### src/rtl/ode_ram_arbiter.sv
// Two-requester (host/engine) ownership arbiter for a dual-read, single-write coefficient RAM.
// Optional ARB_ROUND_ROBIN_EN: tie-break toward the requester not served most recently.
module ode_ram_arbiter #(
    parameter int RAM_ADDRESS_WIDTH = 13,
    parameter int DATA_WIDTH        = 64
) (
    input  logic                         CLK,
    input  logic                         RST,
    input  logic                         H_Req,
    input  logic                         E_Req,
    output logic                         H_Grant,
    output logic                         E_Grant,
    input  logic                         H_WR_Enable,
    input  logic                         E_WR_Enable,
    input  logic [RAM_ADDRESS_WIDTH-1:0] H_WR_Address,
    input  logic [RAM_ADDRESS_WIDTH-1:0] E_WR_Address,
    input  logic [DATA_WIDTH-1:0]        H_WR_Data,
    input  logic [DATA_WIDTH-1:0]        E_WR_Data,
    input  logic                         H_RD_Enable,
    input  logic                         E_RD_Enable,
    input  logic [RAM_ADDRESS_WIDTH-1:0] H_RD1_Address,
    input  logic [RAM_ADDRESS_WIDTH-1:0] E_RD1_Address,
    input  logic [RAM_ADDRESS_WIDTH-1:0] H_RD2_Address,
    input  logic [RAM_ADDRESS_WIDTH-1:0] E_RD2_Address,
    output logic                         H_RD_Valid,
    output logic                         E_RD_Valid,
    output logic [DATA_WIDTH-1:0]        RD1_Data,
    output logic [DATA_WIDTH-1:0]        RD2_Data,
    output logic                         RAM_WR_Enable,
    output logic [RAM_ADDRESS_WIDTH-1:0] RAM_WR_Address,
    output logic [DATA_WIDTH-1:0]        RAM_WR_Data,
    output logic [RAM_ADDRESS_WIDTH-1:0] RAM_RD1_Address,
    output logic [RAM_ADDRESS_WIDTH-1:0] RAM_RD2_Address,
    input  logic [DATA_WIDTH-1:0]        RAM_RD1_Data,
    input  logic [DATA_WIDTH-1:0]        RAM_RD2_Data,
    output logic [1:0]                   Owner,
    output logic                         Error
);

    typedef enum logic [1:0] {
        ST_IDLE = 2'b00,
        ST_HOST = 2'b01,
        ST_ENG  = 2'b10
    } state_e;

    state_e state_q, state_d;
    state_e tie_winner;

    logic                  h_vld_q, h_vld_d;
    logic                  e_vld_q, e_vld_d;
    logic                  err_q, err_d;
    logic [DATA_WIDTH-1:0] rd1_q, rd2_q;

`ifdef ARB_ROUND_ROBIN_EN
    // Last requester to receive a fresh grant; engine at reset so host wins the first tie.
    state_e last_q, last_d;

    always_ff @(posedge CLK or posedge RST) begin
        if (RST) last_q <= ST_ENG;
        else     last_q <= last_d;
    end

    always_comb begin
        last_d = last_q;
        if (state_d != ST_IDLE && state_d != state_q)
            last_d = state_d;
    end

    assign tie_winner = (last_q == ST_HOST) ? ST_ENG : ST_HOST;
`else
    assign tie_winner = ST_HOST;
`endif

    always_ff @(posedge CLK or posedge RST) begin
        if (RST) state_q <= ST_IDLE;
        else     state_q <= state_d;
    end

    // Owner keeps the RAM while its request is held; on release hand straight to a waiter.
    always_comb begin
        state_d = state_q;
        case (state_q)
            ST_IDLE: begin
                if (H_Req && E_Req) state_d = tie_winner;
                else if (H_Req)     state_d = ST_HOST;
                else if (E_Req)     state_d = ST_ENG;
            end
            ST_HOST: if (!H_Req) state_d = E_Req ? ST_ENG : ST_IDLE;
            ST_ENG:  if (!E_Req) state_d = H_Req ? ST_HOST : ST_IDLE;
            default: state_d = ST_IDLE;
        endcase
    end

    assign Owner   = state_q;
    assign H_Grant = (state_q == ST_HOST);
    assign E_Grant = (state_q == ST_ENG);

    always_comb begin
        RAM_WR_Enable   = 1'b0;
        RAM_WR_Address  = '0;
        RAM_WR_Data     = '0;
        RAM_RD1_Address = '0;
        RAM_RD2_Address = '0;
        case (state_q)
            ST_HOST: begin
                RAM_WR_Enable   = H_WR_Enable;
                RAM_WR_Address  = H_WR_Address;
                RAM_WR_Data     = H_WR_Data;
                RAM_RD1_Address = H_RD1_Address;
                RAM_RD2_Address = H_RD2_Address;
            end
            ST_ENG: begin
                RAM_WR_Enable   = E_WR_Enable;
                RAM_WR_Address  = E_WR_Address;
                RAM_WR_Data     = E_WR_Data;
                RAM_RD1_Address = E_RD1_Address;
                RAM_RD2_Address = E_RD2_Address;
            end
            default: ;
        endcase
    end

    // Valid follows the issuer, not the current owner, so a read on the last granted cycle still lands.
    always_comb begin
        h_vld_d = H_RD_Enable && (state_q == ST_HOST);
        e_vld_d = E_RD_Enable && (state_q == ST_ENG);
        err_d   = err_q
                | ((H_WR_Enable || H_RD_Enable) && (state_q != ST_HOST))
                | ((E_WR_Enable || E_RD_Enable) && (state_q != ST_ENG));
    end

    always_ff @(posedge CLK or posedge RST) begin
        if (RST) begin
            h_vld_q <= 1'b0;
            e_vld_q <= 1'b0;
            err_q   <= 1'b0;
            rd1_q   <= '0;
            rd2_q   <= '0;
        end else begin
            h_vld_q <= h_vld_d;
            e_vld_q <= e_vld_d;
            err_q   <= err_d;
            rd1_q   <= RAM_RD1_Data;
            rd2_q   <= RAM_RD2_Data;
        end
    end

    assign H_RD_Valid = h_vld_q;
    assign E_RD_Valid = e_vld_q;
    assign Error      = err_q;
    assign RD1_Data   = rd1_q;
    assign RD2_Data   = rd2_q;

endmodule

### config.mk
export PLATFORM = asap7
export DESIGN_NAME = ode_ram_arbiter
export DESIGN_NICKNAME = d
export VERILOG_FILES = /design/src/rtl/ode_ram_arbiter.sv
export SDC_FILE = /design/constraint.sdc
export NUM_CORES = 1
export LEC_CHECK = 0
export CORE_AREA = 0.8 0.8 19.3 19.5
export CORNER = WC
export DETAILED_ROUTE_END_ITERATION = 8
export DIE_AREA = 0 0 20.1 20.3
export DONT_BUFFER_PORTS = 1
export PLACE_DENSITY_LB_ADDON = 0.05
export RECOVER_POWER = 25
export SLEW_MARGIN = 15
export SYNTH_ARGS = -nofsm -noshare
export SYNTH_HDL_FRONTEND = slang
export SYNTH_SLANG_ARGS = --single-unit
### constraint.sdc
# times in ps, capacitances in fF
create_clock -name CLK -period 810 [get_ports CLK]
set_input_delay 40.5 -clock CLK [delete_from_list [all_inputs] [get_ports CLK]]
set_output_delay 40.5 -clock CLK [all_outputs]
set_load 1 [all_outputs]
== Word level (Yosys, flattened, before mapping) ==
Cells that the tools add are included.
Operators by class
  eq/ne operators: 7
  reduce and logical (&&, ||, !) cells: 9
  multiplexer cells: 13
  bitwise logic cells: 2
Operators with widths (count)
  one-hot mux 64 bit (2 select lines): 1
  one-hot mux 13 bit (2 select lines): 3
  two-way mux 2 bit: 6
  != test 2 bit (second input constant): 3
  one-hot mux 2 bit (3 select lines): 1
  logical AND 1 bit: 5
  != test 4 bit (second input constant): 1
  AND reduction 3 bit: 1
  equality test 2 x 1 -> 1 bit (second input constant): 1
  equality test 2 bit (second input constant): 1
  zero test 2 bit: 1
  logical OR 1 bit: 2
  != test 2 x 1 -> 1 bit (second input constant): 1
  bitwise OR 1 bit: 2
  one-hot mux 1 bit (2 select lines): 1
  two-way mux 1 bit: 1
Storage, ports and cells
  flip-flop bits (word level): 133

== Logic depth before layout (Yosys ltp) ==
Gate-level depths: netlist of the first run.
  depth after elaboration: 4
  mapped depth: 5

== Least setup slack after synthesis of the first run ==
No wires, ideal clock.
  kind: reg-to-output
  from: register state_q[1], in the netlist Owner[1]
  to: output RAM_WR_Address[0]
  path slack: 482.4 ps
  cell stages (with the launch flop): 6
  arrival time: 287.1 ps
  buffers on the path: 2
  required time: 769.5 ps
  path through: DFFASRHQNx1 INVx4 AND2x4 BUFx12f BUFx6f AO22x2
Between the ends
  word-level cells in the longest chain between the ends: 2
  elaborated cells between the ends (all ways): 3
  classes of those cells: eq/ne (2); mux (1)
RTL lines
  start, declared: RTL line 46  | state_e state_q, state_d;
  start signal, assigned: RTL line 76  | else state_q <= state_d;
  equality test 2 bit / equality test 2 x 1 -> 1 bit (equally long branches): RTL line 104  | case (state_q)
  one-hot mux 13 bit (2 select lines) (*): RTL line 104
  end, declared: RTL line 30  | output logic [RAM_ADDRESS_WIDTH-1:0] RAM_WR_Address,
Mark *: on every way between the ends. The rest lies on a longest branch, timed or not.

== Worst setup path in the final report of the first run ==
  from: register state_q[0], in the netlist Owner[0]
  to: output RAM_WR_Data[48]
Between the ends
  word-level cells in the longest chain between the ends: 2
  elaborated cells between the ends (all ways): 3
  classes of those cells: eq/ne (2); mux (1)
RTL lines
  equality test 2 x 1 -> 1 bit
  via H_Grant: RTL line 11  | output logic H_Grant,
  one-hot mux 64 bit (2 select lines): RTL line 104
  end, declared: RTL line 31  | output logic [DATA_WIDTH-1:0] RAM_WR_Data,
The timed path passes the listed nets, and every way through them passes these cells.

==> reports/metrics.cfg, run 1 <==
[placement]
dp.cells = 656
io_buffers = 0
preCtsSetupSlack_ps = 330
place.gp.congestion = 0.612
detailed_place_hpwl_mm = 2.36

[clock_tree]
clkLatencyLatePin_ps = 121
clk_pin_slew_ps = 22
cts-root-buf = BUFx4
cts_tree = done
cts_made_buffers = 17
cts_buffer_depth = 2
cts_sinks = 133
htree_levels = 4
postCtsSetupBuffers = 0

[synthesis]
synth_area_leader_cell = DFFASRHQNx1
synth_top_area_share_pct = 67.4
ys_warn_count = 1
netlist_area_um2 = 74.8
ys_types = 19
synthTopCellsByArea = DFFASRHQNx1, AO22x1, AO22x2
synth_area_per_cell_um2 = 0.184
netlist_instances = 406
ys_seq_area_share_pct = 67.4
ys_ff_latch = 133

[die]
rows = 69
ios = 581
die_x_um = 20.1
die_y_um = 20.3
die_area_um2 = 408
start_util_pct = 21.7
core_um2 = 344

[timing]
worst_hold_slack_ps = -81.2
hold_viol_final = 132
finalSetupViolations = 0
drv_slew = 0
tns_ps = 0
grt_setup_unrepaired = false
min_period_over_period_pct = 77.7
max_slew_margin_pct = 26.1
fin_crit_ps = 630
worst_slack_ps = 180
tightest_slew_ps = 237
finClkSkew_ps = 6.61
fmax_mhz = 1590

[drt]
routedWlPerCell_um = 2.91
ant_nets = 0
dr_wl_m4_um = 587
drt_iter0_markers = 51
wl_m2_um = 625
first_pass_iters = 4
wl_m3_mm = 1.32
wl_mm = 2.88
drcViolationCount = 0
via_per_inst = 5.96
num_vias = 5911

[setup_path]
crit_type = reg -> out
worst_ep_arrival_time_ps = 589
worst_path_max_delay_cell = BUFx2
cp_max_fo = 68
crit_chain = INVx3 > AND2x4 > BUFx2 > AO22x2
cp-start-kind = flip-flop
worstPathRequired_ps = 770
crit_path_end_kind = primary output
cpPeakStageDelay_ps = 127

[hold_path]
worstHoldPathType = in -> reg

[power]
power.density_mw_per_mm2 = 3060
pwr-share-comb_pct = 16.3
power.internal_uw = 247
peakVddDrop_v = 0.00117
p_switching_uw = 88.5
switching_share_pct = 26.3
p_clk_share_pct = 44.8
total_leakage_power_uw = 0.941
p_seq_share_pct = 38.9

[layout]
fill_cells = 1493
layout-drive-gt1-share_pct = 46.3
fin_cells = 991
syn2layout_area_growth_pct = 46.8
nets = 1185
final_common_cell = BUFx2
num_antenna_cells = 0
mostFrequentLayoutCells = BUFx2, DFFASRHQNx1, TIEHIx1

[status]
status = finished with violations
violations = hold timing

[job]
drv_cap = 0

[grt]
grt_overflow = 0
grt_pass1_vias = 5377
grt_pass1_wl_mm = 3.72
grt_max_degree = 104
grt.total_usage_pct = 7.88

## layer usage
metal,vias up,GRT usage [%]
M1,2027,-
M2,2866,9.41
M3,706,15.5
M4,310,8.88
M5,2,5.59
M6,0,0
M7,-,0
## cell usage after synthesis
cell type and number:
DFFASRHQNx1 133, INVx1 132, AO22x1 55, AO22x2 49, BUFx2 11, BUFx6f 5
BUFx4f 4, BUFx12f 3, AND2x4 2, AND3x1 2, OA22x2 2, AND2x2 1
INVx3 1, INVx4 1, NAND2x1 1, OA211x2 1, OAI21x1 1, OR3x1 1
TIEHIx1 1
## cell families (layout without fill, tap and decap cells)
kind of cell           after synthesis  in the layout  share of synthesized area [%]
buffers and inverters              157            472                           11.7
DFF                                133            133                           67.4
other                                1            133                         0.0585
and+or+nand+nor                      7              7                          0.975
AOI/OAI and AO/OA                  108            108                           19.9
## state kept, by name, indices dropped and copies added, names as in the netlist
| signal | cells |
|---|---|
| E_RD_Valid | 1 |
| RD2_Data | 64 |
| RD1_Data | 64 |
| H_RD_Valid | 1 |
| Owner | 2 |
| Error | 1 |
## area by class of cell
class | instances | area (µm²) | share of cell area, %
tap | 138 | 4.02 | 3.66
clock inverter | 6 | 0.496 | 0.451
multi-input combinational | 115 | 15.6 | 14.2
inverter | 134 | 5.93 | 5.40
clock buffer | 23 | 4.51 | 4.10
timing repair buffer | 309 | 23.0 | 21.0
tie | 133 | 5.82 | 5.30
sequential | 133 | 50.4 | 45.9
## through the flow
stage                     power [µW]  instance area [µm²]  util, %  hold slack, ps
after floorplan                  166                 80.6        -            21.6
final                            336                  110     31.9           -81.2
after CTS                        329                 97.2     28.3           -88.3
after detailed placement         168                 82.1     23.9            21.7
after global placement           168                 82.1     23.9            21.7
after global routing             350                  110     31.9           -90.7
## power by group through the flow
stage	combinational, µW	clock (µW)	sequential [µW]
finish	54.8	151	131
global route	58.6	160	131
CTS	44.3	154	131
detailed placement	34.3	0	133
global placement	34.3	0	133
floorplan	32.4	0	134
## worst max-delay path, delay by kind of cell (launching register included)
family | cells | cell delay [ps]
and+or+nand+nor | 1 | 83
buffers and inverters | 2 | 165
AOI/OAI and AO/OA | 1 | 64
DFF | 1 | 121
## path summary, 6_finish.rpt
| check | slack (ps) | cells after the start | from | to |
|---|---|---|---|---|
| worst min register to register | 125 | 2 | Error | Error |
| worst max-delay path | 180 | 4 | Owner[0] | RAM_WR_Data[48] |
| worst max register to register | 539 | 3 | Owner[1] | E_RD_Valid |
| worst min-delay path | -81 | 1 | RAM_RD2_Data[55] | RD2_Data[55] |
| min in group asynchronous | 10 | 3 | RST | RD2_Data[20] |
| max in group asynchronous | 590 | 5 | RST | RD1_Data[14] |
## repair_timing
action                    CTS  global route
hold buffers              138           166
gates resized for setup     0             0
hold endpoints to repair  163           161
No activity file was read; power rests on OpenSTA's default activity.
==> run 2, diff against run 1 <==
- clock period: 810 -> 640 ps (I/O delays scaled with it)
==> run 2 against run 1 <==
The flow still finishes with violations (hold timing). Register-to-register slack worse by 160 ps. Cell area about the same. Via count is 0.78% higher. Worst hold slack lost 10 ps. Wire length is 8.0% lower. Sequential share of layout area is essentially flat.
==> reports/metrics.cfg, run 2 (synthesized netlist as in run 1, its figures left out) <==
[status]
status = finished with violations
violations = hold timing

[power]
pwr-share-comb_pct = 16.2  ; about the same
p_seq_share_pct = 39.0  ; about the same
power.density_mw_per_mm2 = 3860  ; +26%
p_switching_uw = 117  ; +32%
peakVddDrop_v = 0.00139  ; +19%
total_leakage_power_uw = 0.937  ; -0.46%
switching_share_pct = 27.5  ; +1.2 points
p_clk_share_pct = 44.8  ; about the same
power.internal_uw = 306  ; +24%

[die]
die_area_um2 = 408  ; unchanged
die_y_um = 20.3  ; unchanged
die_x_um = 20.1  ; unchanged
rows = 69  ; unchanged
core_um2 = 344  ; unchanged
start_util_pct = 21.7  ; unchanged
ios = 581  ; unchanged

[timing]
hold_viol_final = 133  ; +0.76%
worst_slack_ps = 89.5  ; -90.8 ps
finalSetupViolations = 0  ; unchanged
min_period_over_period_pct = 86.0
fin_crit_ps = 550
tightest_slew_ps = 171  ; -65.7 ps
finClkSkew_ps = 0.140  ; -6.47 ps
worst_hold_slack_ps = -91.4  ; -10.2 ps
max_slew_margin_pct = 46.6  ; +21 points
tns_ps = 0  ; unchanged
fmax_mhz = 1820
grt_setup_unrepaired = false
drv_slew = 0  ; unchanged

[setup_path]
worst_ep_arrival_time_ps = 518  ; -71 ps
r2r_slack_ps = 378  ; -161 ps
worstPathRequired_ps = 608  ; -161 ps
cp-start-kind = flip-flop
cp_max_fo = 62  ; -8.8%
crit_type = reg -> out
crit_path_end_kind = primary output

[drt]
drcViolationCount = 0  ; unchanged
routedWlPerCell_um = 2.68  ; -8.0%
first_pass_iters = 4  ; unchanged
via_per_inst = 6.02  ; +0.88%
drt_iter0_markers = 69  ; +35%
dr_wl_m4_um = 585  ; -0.34%
wl_m3_mm = 1.12  ; -15%
ant_nets = 0  ; unchanged
wl_mm = 2.65  ; -8.0%
wl_m2_um = 630  ; +0.80%
num_vias = 5957  ; +0.78%

[grt]
grt_pass1_wl_mm = 3.51  ; -5.7%
grt.total_usage_pct = 7.27  ; -0.61 points
grt_pass1_vias = 5432  ; +1.0%
grt_max_degree = 73  ; -30%
grt_overflow = 0  ; unchanged

[layout]
fin_cells = 990  ; -0.10%
layout-drive-gt1-share_pct = 46.4  ; +0.054 points
fin_util_pct = 31.9  ; about the same
nets = 1183  ; -0.17%
mostFrequentLayoutCells = BUFx2, DFFASRHQNx1, TIEHIx1
syn2layout_area_growth_pct = 46.7  ; about the same
num_antenna_cells = 0  ; unchanged
multi_input_area_um2 = 15.6  ; unchanged
layout.area.seq_um2 = 50.4  ; unchanged
final_common_cell = BUFx2
fill_cells = 1538  ; +3.0%

[clock_tree]
clk_pin_slew_ps = 22  ; about the same
cts_sinks = 133  ; unchanged
cts_tree = done
cts_hold_buffers = 138  ; unchanged
htree_levels = 4  ; unchanged
cts_made_buffers = 17  ; unchanged
cts_buffer_depth = 2  ; unchanged
postCtsSetupBuffers = 0  ; unchanged
clkLatencyLatePin_ps = 121  ; about the same
cts-root-buf = BUFx4

[hold_path]
worstHoldPathType = in -> reg

[placement]
dp.cells = 656  ; unchanged
detailed_place_hpwl_mm = 2.19  ; -7.1%
preCtsSetupSlack_ps = 228  ; -102 ps
io_buffers = 0  ; unchanged
place.gp.congestion = 0.575  ; -6.1%

[job]
drv_cap = 0  ; unchanged

-- run 2: worst paths after layout --
kind	end	cells after the start	from
max in group asynchronous	RD1_Data[37]	5	RST
worst max register to register	E_RD_Valid	3	Owner[1]
worst max-delay path	RAM_WR_Data[50]	4	Owner[1]
worst min register to register	Error	2	Error
min in group asynchronous	RD2_Data[20]	5	RST
worst min-delay path	RD1_Data[20]	1	RAM_RD1_Data[20]
-- run 2: critical path: stages, from the launching register on --
cell         delay, ps
DFFASRHQNx1        132
INVx4               33
AND2x4              81
BUFx6f              75
AO22x2              54
-- run 2: power groups by stage --
stage / Sequential, µW / Clock (µW) / Combinational [µW]
2_1_floorplan: 169 / 0 / 40.9
4_1_cts: 165 / 194 / 55.9
3_3_place_gp: 169 / 0 / 43.4
5_1_grt: 166 / 201 / 73.0
3_5_place_dp: 169 / 0 / 43.2
6_report: 165 / 190 / 68.5
-- run 2: layout make-up --
type                       count  share of cell area, %
sequential                   133                   45.9
tap                          138                   3.67
clock inverter                 9                  0.930
inverter                     134                   5.46
tie                          133                   5.30
timing repair buffer         307                   20.7
multi-input combinational    115                   14.2
clock buffer                  21                   3.79
-- run 2: routing by layer --
metal  vias up  GRT usage (%)  part of all wire, %
M1        2024              -                    -
M2        2874           10.0                   24
M3         740           13.4                   42
M4         317           8.32                   22
M5           2           4.79                   12
M6           0              0                    0
M7           -              0                    0
-- run 2: stage by stage --
step / power [µW] / area, µm²
floorplan: 210 / 80.6
global placement: 212 / 82.3
detailed placement: 212 / 82.3
CTS: 415 / 97.6
global route: 440 / 110
finish: 424 / 110
==> run 3, diff against run 2 <==
- REMOVE_ABC_BUFFERS: not set -> 1
==> run 3 against run 2 <==
The run still ends with hold timing unresolved. Cell count up 0.71%. Wire length increased by 18%. Core utilization up 0.14 points. Via count increased by 0.30%. Worst hold slack lost 0.25 ps. Maximum frequency down 4.6%. Die area unchanged. Critical endpoint is now RAM_RD2_Address[1]. Largest power group unchanged.
==> reports/metrics.cfg, run 3 (synthesized netlist as in run 1, its figures left out) <==
[drt]
via_per_inst = 5.99  ; -0.40%
ant_nets = 0  ; unchanged
drcViolationCount = 0  ; unchanged
routedWlPerCell_um = 3.14  ; +17%
drt_iter0_markers = 69  ; unchanged
num_vias = 5975  ; +0.30%
first_pass_iters = 4  ; unchanged
wl_mm = 3.13  ; +18%

[placement]
detailed_place_hpwl_mm = 2.54  ; +16%
io_buffers = 0  ; unchanged
place_area_um2 = 82.2  ; about the same
place.gp.congestion = 0.623  ; +8.4%
dp.cells = 657  ; +0.15%

[setup_path]
cp_max_fo = 85  ; +37%
worstPathRequired_ps = 608  ; about the same
worst_path_max_delay_cell = DFFASRHQNx1
crit_chain = INVx4 > AND2x4 > BUFx5 > AO22x1
rr_endpoint = Owner[1]
cpPeakStageDelay_ps = 133  ; about the same
path_delay_family = flip-flops
crit_type = reg -> out
worst_ep_arrival_time_ps = 545  ; +26 ps
path_buf_inv = 2  ; unchanged
reg2reg_depth = 3  ; unchanged
crit_path_end_kind = primary output
crit_start = Owner[1]
cp-start-kind = flip-flop
r2r-start = Owner[1]
r2r_slack_ps = 374  ; -5 ps

[power]
peakVddDrop_v = 0.00140  ; +0.65%
power_uw = 434  ; +2.4%
total_leakage_power_uw = 0.942  ; +0.58%
power.density_mw_per_mm2 = 3940  ; +1.9%

[grt]
grt_overflow = 0  ; unchanged
grt_pass1_wl_mm = 4.00  ; +14%
grt_max_degree = 91  ; +25%
grt.total_usage_pct = 8.69  ; +1.4 points
grt_pass1_vias = 5516  ; +1.5%

[timing]
fmax_mhz = 1730  ; -4.6%
worst_hold_slack_ps = -91.7  ; -0.246 ps
max_slew_margin_pct = 25.0  ; -22 points
finalSetupViolations = 0  ; unchanged
grt_setup_unrepaired = false
tns_ps = 0  ; unchanged
fin_crit_ps = 577  ; +26.4 ps
drv_slew = 0  ; unchanged
hold_viol_final = 133  ; unchanged
min_period_over_period_pct = 90.1  ; +4.1 points
tightest_slew_ps = 240  ; +69.3 ps
finClkSkew_ps = 6.32  ; +6.18 ps

[layout]
final_common_cell = BUFx2
final_area_um2 = 110  ; +0.44%
layout-drive-gt1-share_pct = 46.8  ; +0.44 points
fin_cells = 997  ; +0.71%
nets = 1188  ; +0.42%
syn2layout_area_growth_pct = 47.4
num_antenna_cells = 0  ; unchanged
mostFrequentLayoutCells = BUFx2, DFFASRHQNx1, TIEHIx1

[die]
start_util_pct = 21.7  ; unchanged
die_x_um = 20.1  ; unchanged
core_um2 = 344  ; unchanged
rows = 69  ; unchanged
die_area_um2 = 408  ; unchanged
ios = 581  ; unchanged
die_y_um = 20.3  ; unchanged

[clock_tree]
htree_levels = 4  ; unchanged
cts_sinks = 133  ; unchanged
cts_made_buffers = 17  ; unchanged
cts_buffer_depth = 2  ; unchanged
cts-root-buf = BUFx4
cts_tree = done
clk_pin_slew_ps = 23  ; about the same
clkLatencyLatePin_ps = 123  ; +2 ps

[hold_path]
min_path_cells = 1  ; unchanged
hold_end = RD1_Data[50]
hp-start = RAM_RD1_Data[50]
worstHoldPathType = in -> reg

[status]
violations = hold timing
status = finished with violations

[job]
drv_cap = 0  ; unchanged

run 3: changes by cell type in the layout (fill, tap and decap cells not counted), sizes merged:
cell,change
BUF,+5
INV,+2
run 3: final cells by class:
| class | count | area [µm²] |
|---|---|---|
| Fill cell | 1493 | 234 |
| Tie cell | 133 | 5.82 |
| Multi-Input combinational cell | 115 | 15.6 |
| Timing Repair Buffer | 312 | 22.9 |
| Inverter | 134 | 5.98 |
| Tap cell | 138 | 4.02 |
| Clock inverter | 11 | 1.28 |
| Sequential cell | 133 | 50.4 |
| Clock buffer | 21 | 4.16 |
run 3: metrics by stage:
step | utilization (%) | worst slack (ps)
global placement | 23.9 | 197
CTS | 28.5 | 56.5
global route | 32.0 | 31.5
floorplan | - | -24.7
finish | 32.0 | 63.1
detailed placement | 23.9 | 196
run 3: timing repair:
item                      4_1_cts  5_1_grt
hold buffers                  140      168
hold endpoints to repair      187      133
setup buffers                   0        0
run 3: power breakdown:
part	internal [µW]	total [µW]	switching, µW
Sequential	162	165	3.32
Clock	114	196	82.6
Combinational	33.4	72.2	38.2
run 3: worst register-to-register path, delay by kind of cell (launching register included):
family                 cells  stage delay (ps)
AO/OA/AOI/OAI              1               43
AND/OR/NAND/NOR            1               37
buffers and inverters      1               27
flip-flops                 1              133
run 3: worst max path at each step:
stage                               endpoint  slack, ps  cells past startpoint
final                     RAM_RD2_Address[1]         63                      4
after global routing          RAM_WR_Data[7]         32                      4
after CTS                 RAM_RD2_Address[1]         56                      4
after detailed placement      RAM_WR_Data[7]        196                      4
after global placement        RAM_WR_Data[7]        197                      4
after floorplan                   E_RD_Valid        -25                      1
run 3: routing by layer:
metal / wire (µm) / global-route usage, % / share of wire (%) / up-vias
M3: 1220 / 13.9 / 39 / 740
M5: 574 / 9.85 / 18 / 2
M2: 637 / 10.6 / 20 / 2874
M7: 0 / 0 / 0 / -
M6: 0 / 0.0154 / 0 / 0
M4: 695 / 10.1 / 22 / 323
M1: - / - / - / 2036
